===== config.mk =====
export PLATFORM = asap7
export DESIGN_NAME = display_scan_controller
export DESIGN_NICKNAME = d
export VERILOG_FILES = /design/src/rtl/display_scan_controller.sv
export SDC_FILE = /design/constraint.sdc
export NUM_CORES = 1
export LEC_CHECK = 0
export BUFFER_PORTS_ARGS = -buffer_cell BUFx2_ASAP7_75t_R
export CORE_ASPECT_RATIO = 1.25
export CORE_MARGIN = 2
export CORE_UTILIZATION = 50
export CORNER = BC
export CTS_BUF_LIST = BUFx4_ASAP7_75t_R BUFx8_ASAP7_75t_R
export CTS_CLUSTER_DIAMETER = 20
export CTS_CLUSTER_SIZE = 12
export DETAILED_ROUTE_END_ITERATION = 7
export PLACE_DENSITY = 0.71
export SYNTH_ARGS = -nofsm -noshare
export SYNTH_HDL_FRONTEND = slang
export SYNTH_SLANG_ARGS = --single-unit
export TNS_END_PERCENT = 30

===== constraint.sdc =====
# times in ps, capacitances in fF
create_clock -name clk -period 220 [get_ports clk]
set_input_delay 44 -clock clk [delete_from_list [all_inputs] [get_ports clk]]
set_output_delay 44 -clock clk [all_outputs]
set_load 2 [all_outputs]

===== src/rtl/display_scan_controller.sv =====
// Four-digit seven-segment scan scheduler: per-digit slots with a blanked guard
// window, a per-frame shadow of the displayed value, and leading-zero blanking.
module display_scan_controller #(
    parameter int CLK_DIV = 100000,
    parameter int GUARD   = 2000
) (
    input  logic        clk,
    input  logic        reset,
    input  logic        enable_i,
    input  logic [15:0] value_i,
    input  logic        lz_blank_i,
    output logic [1:0]  sel_o,
    output logic [3:0]  an_o,
    output logic [3:0]  nibble_o,
    output logic        frame_o
);

    localparam int CW = (CLK_DIV > 1) ? $clog2(CLK_DIV) : 1;
    localparam logic [CW-1:0] CNT_LAST   = CW'(CLK_DIV - 1);
    localparam logic [CW-1:0] GUARD_LAST = (GUARD > 0) ? CW'(GUARD - 1) : '0;

    typedef enum logic [1:0] {
        S_OFF   = 2'd0,
        S_GUARD = 2'd1,
        S_ON    = 2'd2
    } state_t;

    localparam state_t SLOT_START = (GUARD == 0) ? S_ON : S_GUARD;

    state_t          state_q, state_d;
    logic [CW-1:0]   cnt_q, cnt_d;
    logic [1:0]      sel_q, sel_d;
    logic [15:0]     shadow_q, shadow_d;
    logic            lz_q, lz_d;
    logic            blank;

    always_ff @(posedge clk or posedge reset) begin
        if (reset) begin
            state_q  <= S_OFF;
            cnt_q    <= '0;
            sel_q    <= 2'd0;
            shadow_q <= 16'h0000;
            lz_q     <= 1'b0;
        end else begin
            state_q  <= state_d;
            cnt_q    <= cnt_d;
            sel_q    <= sel_d;
            shadow_q <= shadow_d;
            lz_q     <= lz_d;
        end
    end

    // The blanking mode is captured alongside the shadow so that no input
    // reaches the outputs combinationally and a frame never changes mid-scan.
    always_comb begin
        state_d  = state_q;
        cnt_d    = cnt_q;
        sel_d    = sel_q;
        shadow_d = shadow_q;
        lz_d     = lz_q;
        if (!enable_i) begin
            state_d = S_OFF;
            cnt_d   = '0;
            sel_d   = 2'd0;
        end else begin
            case (state_q)
                S_OFF: begin
                    shadow_d = value_i;
                    lz_d     = lz_blank_i;
                    cnt_d    = '0;
                    sel_d    = 2'd0;
                    state_d  = SLOT_START;
                end
                S_GUARD, S_ON: begin
                    if (cnt_q == CNT_LAST) begin
                        cnt_d   = '0;
                        sel_d   = sel_q + 2'd1;
                        state_d = SLOT_START;
                        if (sel_q == 2'd3) begin
                            shadow_d = value_i;
                            lz_d     = lz_blank_i;
                        end
                    end else begin
                        cnt_d = cnt_q + 1'b1;
                        if (state_q == S_GUARD && cnt_q == GUARD_LAST) begin
                            state_d = S_ON;
                        end
                    end
                end
                default: begin
                    state_d = S_OFF;
                    cnt_d   = '0;
                    sel_d   = 2'd0;
                end
            endcase
        end
    end

    // Digit k is blanked when it and every more-significant digit are zero.
    always_comb begin
        blank = 1'b0;
        if (lz_q) begin
            case (sel_q)
                2'd1:    blank = (shadow_q[15:4] == 12'h000);
                2'd2:    blank = (shadow_q[15:8] == 8'h00);
                2'd3:    blank = (shadow_q[15:12] == 4'h0);
                default: blank = 1'b0;
            endcase
        end
    end

    assign sel_o    = sel_q;
    assign nibble_o = shadow_q[{sel_q, 2'b00} +: 4];
    assign an_o     = (state_q == S_ON && !blank) ? ~(4'b0001 << sel_q) : 4'b1111;
    assign frame_o  = (state_q != S_OFF) && (sel_q == 2'd3) && (cnt_q == CNT_LAST);

endmodule

==> flow_summary.json, run 1 <==
{
  "area_growth_pct": 29.1,
  "switching_share_pct": 31.9,
  "dp_hpwl_um": 498,
  "async_flop_share_pct": 100,
  "cts_tree": "done",
  "grt_pass1_vias": 2172,
  "cpMaxStageDelayCell": "DFFASRHQNx1",
  "setup_tns_ps": -186,
  "yosysMostFrequentCell": "DFFASRHQNx1",
  "ioPinCount": 31,
  "end_kind": "output pin",
  "finalSetupViolations": 8,
  "viasPerCell": 6.15,
  "antenna_left": 0,
  "maxCapViolations": 0,
  "fmax_mhz": 3860,
  "worstPathCellList": "OR4x1 -> OR4x1 -> OR5x1 -> OR2x2 -> INVx2 -> BUFx3",
  "power_frac_clock_pct": 31.0,
  "drc": 0,
  "ys_types": 30,
  "core_area_um2": 60.2,
  "synth_seq_cells": 38,
  "fp.dieH_um": 12.8,
  "start_util_pct": 51.6,
  "min_path_type": "input port to asynchronous set/reset pin",
  "post_synth.cell_area_avg_um2": 0.139,
  "final-seq-area_um2": 14.4,
  "cts_htree_levels": 2,
  "worst_slack_ps": -39.0,
  "dp_cells": 372,
  "rr_endpoint": "shadow_q[6]",
  "final_cells": 386,
  "clkTransAtPathRegs_ps": 17,
  "netlist_top_cells_area": "DFFASRHQNx1 46%, OR3x1 8.2%, OA21x2 5.6%",
  "ys_warn_count": 1,
  "period_minus_slack_ps": 259,
  "yosysTopAreaCell": "DFFASRHQNx1",
  "worstPathArrival_ps": 215,
  "clock-sinks": 38,
  "min_period_over_period_pct": 118,
  "final_nets": 341,
  "r2r_setup_slack_ps": 3,
  "yosys.area.top_type_share_pct": 46.4,
  "synthCells": 223,
  "whs_ps": 26.4,
  "numCtsBuffers": 5,
  "wire_per_inst_um": 1.69,
  "synthTopCellsByCount": "38 x DFFASRHQNx1, 31 x INVx1, 29 x OR3x1, 17 x OA21x2",
  "tightest_slew_ps": 88.8,
  "dieWidth_um": 11.0,
  "slew_headroom_pct": 72.3,
  "power.density_mw_per_mm2": 12000,
  "combPwrFrac_pct": 22.6,
  "crit_type": "register to output pin",
  "fin_skew_ps": 2.52,
  "drt_iter0_markers": 50,
  "p_leak_nw": 22.3,
  "r2r-start": "cnt_q[2]",
  "die_area_um2": 142,
  "synthFlopType": "DFFASRHQNx1",
  "rows": 32,
  "num_vias": 2375,
  "gp_congestion": 0.568,
  "rr_worst_depth": 7,
  "gr-total-overflow": 0,
  "wirelength_um": 651,
  "worst-path-max-fanout": 2,
  "track_usage_pct": 5.53,
  "place.port_buffers": 30,
  "finalMaxSlewViolations": 0,
  "n_fill_cell": 341,
  "grt_max_degree": 39,
  "status": "finished with violations",
  "syn-cell-area_um2": 31.0,
  "violations": "setup timing",
  "worstSkewPairLatency_ps": 42,
  "p_seq_share_pct": 46.4,
  "p_sw_w": 0.000153,
  "multiInputGateArea_um2": 14.0,
  "ir_drop_mv": 2.87,
  "n_antenna_cell": 0,
  "worstSetupStartpointType": "register",
  "max-clock-path-buffers": 2,
  "grt_pass1_wl_um": 1020,
  "dp_slack_ps": 2.25,
  "ys_seq_area_share_pct": 46.4,
  "drtPass1Iterations": 4,
  "drive_gt1_share_pct": 37.0,
  "ctsRootBufferMaster": "BUFx4",
  "rsz0062_at_grt": "true",
  "hold_violations": 0,
  "intPower_w": 0.000327,
  "required_ps": 176,
  "cpPeakStageDelay_ps": 44,
  "crit_path_frequent_cell": "OR4x1"
}
flip-flops by register name, indices dropped and copies added (netlist names):
name,cells
cnt_q,17
lz_q,1
sel_o,2
shadow_q,16
state_q,2
worst max-delay path by stage:
stage | startpoint | end | slack [ps] | cells after the start
finish | cnt_q[2] | frame_o | -39 | 6
global route | cnt_q[1] | frame_o | -44 | 6
CTS | cnt_q[0] | frame_o | -42 | 6
detailed placement | cnt_q[2] | frame_o | 2 | 6
global placement | cnt_q[2] | frame_o | 3 | 6
floorplan | cnt_q[0] | frame_o | -29 | 7
area by class of cell:
| class | instances | share of cell area (%) |
|---|---|---|
| Timing Repair Buffer | 67 | 14.9 |
| Clock inverter | 3 | 0.473 |
| Inverter | 32 | 3.60 |
| Clock buffer | 5 | 1.27 |
| Sequential cell | 38 | 36.0 |
| Tap cell | 64 | 4.66 |
| Multi-Input combinational cell | 139 | 35.0 |
| Tie cell | 38 | 4.15 |
kinds of logic (layout without fill, tap and decap cells):
logic type,count (synthesis),after routing,synth area share (%)
other,1,38,0.141
XOR/XNOR,7,7,3.66
flip-flops,38,38,46.4
adder cells (fa/ha/maj),1,1,0.423
AO/OA/AOI/OAI,43,43,14.9
AND/OR/NAND/NOR,88,88,26.0
buffers and inverters,45,107,8.45
layer usage:
| layer | wire, um | track usage [%] | up-vias |
|---|---|---|---|
| M7 | 0 | 0 | - |
| M6 | 0 | 0 | 0 |
| M5 | 38 | 2.07 | 0 |
| M4 | 47 | 1.33 | 32 |
| M3 | 350 | 12.6 | 141 |
| M2 | 214 | 10.6 | 1290 |
| M1 | - | - | 912 |
power groups by stage:
stage	combinational [W]	clock (W)	sequential, W
after floorplan	0.0000739	0	0.000228
after global placement	0.000105	0	0.000228
after detailed placement	0.000106	0	0.000228
after CTS	0.000106	0.000149	0.000223
after global routing	0.000114	0.000156	0.000224
final	0.000109	0.000149	0.000223
what timing repair did:
item,4_1_cts,5_1_grt
gates resized for setup,5,10
cloned,0,2
pin swaps,11,6
setup buffers,2,2
hold buffers,0,0
setup endpoints to repair,8,18
critical path: cells and delay by family (launching register included):
family	cells	cell delay [ps]
flip-flops	1	44
buffers and inverters	2	17
AND/OR/NAND/NOR	4	112
cells in the final DEF (no fill, tap or decap), drive strengths merged, types with 3 or more instances in the layout:
cell / n
OR4: 7
INV: 35
XNOR2: 3
OAI21: 6
AND4: 3
OR5: 4
OR3: 30
BUF: 72
NAND2: 15
AND3: 15
TIEHI: 38
AO21: 10
OA211: 7
NOR2: 6
OR2: 3
DFFASRHQN: 38
OA21: 17
AND2: 4
XOR2: 4
through the flow:
stage | utilization (%) | power, W | cell area, um^2
after floorplan | - | 0.000302 | 32.7
after global placement | 63.8 | 0.000333 | 38.4
after detailed placement | 63.8 | 0.000334 | 38.4
after CTS | 65.4 | 0.000479 | 39.4
after global routing | 66.6 | 0.000494 | 40.1
final | 66.6 | 0.000481 | 40.1
Power figures use the tool's default switching activity.
==> run 2, diff against run 1 <==
RECOVER_POWER = 25   (was unset)
==> run 2 against run 1 <==
The flow still finishes with violations (setup timing). Largest cell class unchanged. Wire length did not move. Critical endpoint unchanged. Combinational power barely moved. Critical path type unchanged. Register-to-register slack barely moved.
==> flow_summary.json, run 2 (synthesis gave the netlist of run 1 again) <==
{
  "status": "finished with violations",
  "violations": "setup timing",
  "fp.dieH_um": 12.8,
  "wl_m2_um": 214,
  "drt_iter0_markers": 50,
  "grt_max_degree": 39,
  "multiInputGateArea_um2": 14.0,
  "dieWidth_um": 11.0,
  "gp_congestion": 0.568,
  "place.port_buffers": 30,
  "area_growth_pct": 29.0,
  "worstSkewPairLatency_ps": 42,
  "switching_share_pct": 31.9,
  "finalSetupViolations": 8,
  "worstPathArrival_ps": 215,
  "grt_pass1_vias": 2172,
  "period_minus_slack_ps": 259,
  "worst_slack_ps": -39.0,
  "drive_gt1_share_pct": 37.0,
  "fmax_mhz": 3860,
  "required_ps": 176,
  "regMostFlops": "cnt_q",
  "ir_drop_mv": 2.87,
  "final-seq-area_um2": 14.4,
  "hold_violations": 0,
  "power.density_mw_per_mm2": 12000,
  "biggestRegsByFlops": "cnt_q: 17 flops, shadow_q: 16 flops",
  "combPwrFrac_pct": 22.6,
  "p_leak_nw": 22.3,
  "num_vias": 2375,
  "slew_headroom_pct": 61.1,
  "setup_tns_ps": -186,
  "fin_skew_ps": 2.52,
  "whs_ps": 27.2,
  "gr-total-overflow": 0,
  "clock-sinks": 38,
  "n_antenna_cell": 0,
  "final_nets": 341,
  "ctsRootBufferMaster": "BUFx4",
  "clkTransAtPathRegs_ps": 17,
  "drc": 0,
  "numCtsBuffers": 5,
  "antenna_left": 0,
  "worstHoldStart": "enable_i",
  "min_path_type": "input port to register",
  "whs_path_depth": 2,
  "rr_worst_depth": 7,
  "wire_per_inst_um": 1.69,
  "ioPinCount": 31,
  "finalMaxSlewViolations": 0,
  "routed-wl-m3_um": 350,
  "min_period_over_period_pct": 118,
  "max-clock-path-buffers": 2,
  "die_area_um2": 142,
  "rsz0062_at_grt": "true",
  "maxCapViolations": 0,
  "start_util_pct": 51.6,
  "p_sw_w": 0.000153,
  "cts_htree_levels": 2,
  "final_cell_mix": "39 x BUFx3, 38 x DFFASRHQNx1, 38 x TIEHIx1, 29 x INVx1, 29 x OR3x1",
  "dp_hpwl_um": 498,
  "tightest_slew_ps": 124,
  "drtPass1Iterations": 4,
  "cts_tree": "done",
  "layout_commonest_cell": "BUFx3",
  "end_kind": "output pin",
  "crit_type": "register to output pin",
  "crit_start": "cnt_q[2]",
  "worstSetupStartpointType": "register",
  "grt_pass1_wl_um": 1020,
  "track_usage_pct": 5.53,
  "intPower_w": 0.000327,
  "rows": 32,
  "worst-path-max-fanout": 2,
  "p_seq_share_pct": 46.4,
  "r2r-start": "cnt_q[2]",
  "n_fill_cell": 342,
  "power_frac_clock_pct": 31.0,
  "wl_m4_um": 47,
  "viasPerCell": 6.15,
  "core_area_um2": 60.2,
  "wirelength_um": 651,
  "largest_reg_flops": 17
}
==> run 2: cell count changes in the layout (fill, tap and decap cells not counted) <==
cell / change
BUFx2: +1
BUFx3: -1
==> run 2: repair_timing <==
item,4_1_cts,5_1_grt
hold buffers,0,0
cloned,0,2
pin swaps,11,6
setup buffers,2,2
resized for setup,5,10
setup endpoints to repair,8,18
==> run 2: worst paths after layout <==
kind	end	slack [ps]
worst max-delay path	frame_o	-39
worst min-delay path	state_q[0]	27
worst max register to register	shadow_q[6]	3
worst min register to register	lz_q	50
max in group asynchronous	lz_q	155
min in group asynchronous	cnt_q[13]	38
==> run 2: through the flow <==
stage               area, um^2  std cells  power (W)  util [%]  worst slack [ps]
floorplan                 32.7        260   0.000302         -             -28.6
global placement          38.4        372   0.000333      63.8              3.22
detailed placement        38.4        372   0.000334      63.8              2.25
CTS                       39.4        382   0.000479      65.4             -42.3
global route              40.1        386   0.000494      66.5             -43.7
finish                    40.1        386   0.000480      66.5             -39.0
==> run 2: worst max-delay path, cell delays in order, from the launching register on <==
cell and delay, ps:
DFFASRHQNx1 44, OR4x1 31, OR4x1 29, OR5x1 33
OR2x2 19, INVx2 5, BUFx3 12
==> run 2: routing by layer <==
layer	GRT usage [%]	up-vias	part of all wire, %
M1	-	912	-
M2	10.6	1290	33
M3	12.6	141	54
M4	1.33	32	7.2
M5	2.07	0	5.8
M6	0	0	0
M7	0	-	0
==> run 2: cell type report <==
class | count | area share, %
sequential | 38 | 36.0
multi-input combinational | 139 | 35.0
timing repair buffer | 67 | 14.9
tap | 64 | 4.66
tie | 38 | 4.15
inverter | 32 | 3.60
clock buffer | 5 | 1.27
clock inverter | 3 | 0.473
==> run 2: power by group through the flow <==
stage / clock, W / combinational, W / sequential [W]
final: 0.000149 / 0.000109 / 0.000223
after CTS: 0.000149 / 0.000106 / 0.000223
after global routing: 0.000156 / 0.000114 / 0.000224
after detailed placement: 0 / 0.000106 / 0.000228
after global placement: 0 / 0.000105 / 0.000228
after floorplan: 0 / 0.0000739 / 0.000228
==> run 3, diff against run 2 <==
PLACE_DENSITY = 0.79   (was 0.71)
clock period = 210 ps   (was 220 ps; I/O delays follow)
==> run 3 against run 2 <==
The flow still finishes with violations (setup timing). Hold slack worse by 12 ps. Highest routed layer unchanged. Clock power is 21% higher. Global-route usage is 0.21 points higher. Via count is 3.3% higher.
==> flow_summary.json, run 3 (synthesis gave the netlist of run 1 again) <==
{
  "n_antenna_cell": 0,
  "final_cell_mix": "46 x BUFx3, 38 x DFFASRHQNx1, 38 x TIEHIx1, 30 x INVx1, 28 x OR3x1",
  "start_util_pct": 51.6,
  "dieWidth_um": 11.0,
  "status": "finished with violations",
  "worstSetupStartpointType": "register",
  "drt_iter0_markers": 70,
  "ctsRootBufferMaster": "BUFx4",
  "worstSkewPairLatency_ps": 42,
  "required_ps": 168,
  "hold_violations": 0,
  "drtPass1Iterations": 3,
  "rr_worst_depth": 10,
  "num_vias": 2454,
  "endpoint": "frame_o",
  "period_minus_slack_ps": 258,
  "wl_m4_um": 45,
  "wl_m2_um": 230,
  "regMostFlops": "cnt_q",
  "min_path_type": "input port to asynchronous set/reset pin",
  "gp_congestion": 0.590,
  "r2r_setup_slack_ps": -10,
  "crit_start": "cnt_q[0]",
  "tightest_slew_ps": 86.3,
  "drive_gt1_share_pct": 39.6,
  "rsz0062_at_grt": "true",
  "place.port_buffers": 30,
  "fmax_mhz": 3870,
  "core_area_um2": 60.2,
  "wire_per_inst_um": 1.71,
  "min_period_over_period_pct": 123,
  "p_leak_nw": 24.0,
  "slew_headroom_pct": 73.0,
  "grt_max_degree": 27,
  "grt_pass1_vias": 2276,
  "power_w": 0.000536,
  "fp.dieH_um": 12.8,
  "numCtsBuffers": 5,
  "final_nets": 352,
  "clock-sinks": 38,
  "ir_drop_mv": 3.04,
  "viasPerCell": 6.18,
  "power.density_mw_per_mm2": 12900,
  "end_kind": "output pin",
  "rr_endpoint": "shadow_q[4]",
  "worstPathArrival_ps": 216,
  "grt_pass1_wl_um": 1060,
  "crit_type": "register to output pin",
  "finalMaxSlewViolations": 0,
  "largest_reg_flops": 17,
  "ioPinCount": 31,
  "biggestRegsByFlops": "cnt_q: 17 flops, shadow_q: 16 flops",
  "n_fill_cell": 318,
  "finalSetupViolations": 37,
  "worst_slack_ps": -48.4,
  "track_usage_pct": 5.74,
  "area_growth_pct": 33.7,
  "worst-path-max-fanout": 2,
  "cts_tree": "done",
  "drc": 0,
  "clkTransAtPathRegs_ps": 18,
  "rows": 32,
  "dp_slack_ps": -6.43,
  "layout_commonest_cell": "BUFx3",
  "r2r-start": "sel_o[1]",
  "antenna_left": 0,
  "fin_skew_ps": 3.05,
  "whs_ps": 15.6,
  "cts_htree_levels": 2,
  "wirelength_um": 679,
  "die_area_um2": 142,
  "dp_hpwl_um": 523,
  "maxCapViolations": 0,
  "max-clock-path-buffers": 2,
  "gr-total-overflow": 0,
  "routed-wl-m3_um": 377,
  "violations": "setup timing"
}
-- run 3: cell type report --
type	instances	area (um^2)	area share [%]
Clock inverter	2	0.146	0.351
Multi-Input combinational cell	139	14.2	34.1
Clock buffer	6	0.685	1.65
Timing Repair Buffer	78	7.16	17.2
Sequential cell	38	14.4	34.7
Tap cell	64	1.87	4.50
Tie cell	38	1.66	4.00
Inverter	32	1.43	3.44
-- run 3: where the power goes --
part / switching (W) / internal [W] / leakage, nW
Clock: 0.0000969 / 0.0000835 / 0.631
Combinational: 0.0000581 / 0.0000647 / 19.2
Sequential: 0.0000129 / 0.000220 / 4.20
Total: 0.000168 / 0.000368 / 24.0
-- run 3: worst min path at each step --
stage                              to  depth (start not counted)         from  slack (ps)
after floorplan              cnt_q[3]                          2     cnt_q[3]          46
after global placement    shadow_q[1]                          2  shadow_q[1]          49
after detailed placement  shadow_q[1]                          2  shadow_q[1]          49
after CTS                 shadow_q[0]                          2        reset          16
after global routing      shadow_q[0]                          2        reset          16
final                     shadow_q[0]                          2        reset          16
-- run 3: worst max-delay path, cell delays in order, from the launching register on --
cell and delay, ps:
DFFASRHQNx1 44, OR4x1 31, OR4x1 29, OR5x1 33, OR2x2 19, INVx2 6
BUFx6f 11
-- run 3: layer usage --
layer | vias up | part of all wire, % | global-route usage [%]
M2 | 1362 | 34 | 11.2
M4 | 20 | 6.6 | 1.41
M5 | 0 | 3.8 | 2.02
M7 | - | 0 | 0
M1 | 933 | - | -
M6 | 0 | 0 | 0
M3 | 139 | 56 | 13.0
-- run 3: metrics by stage --
stage | area [um^2] | utilization [%] | TNS (ps) | instances
5_1_grt | 41.5 | 69.0 | -570 | 397
4_1_cts | 40.8 | 67.8 | -282 | 393
3_3_place_gp | 39.4 | 65.5 | -9.50 | 382
2_1_floorplan | 32.7 | - | -229 | 260
3_5_place_dp | 39.4 | 65.5 | -44.3 | 382
6_report | 41.5 | 69.0 | -371 | 397
-- run 3: timing repair --
item                       in CTS  in global routing
setup endpoints to repair      20                 23
setup buffers                   3                  4
resized for setup              14                  7
pin swaps                      14                 19
hold buffers                    0                  0
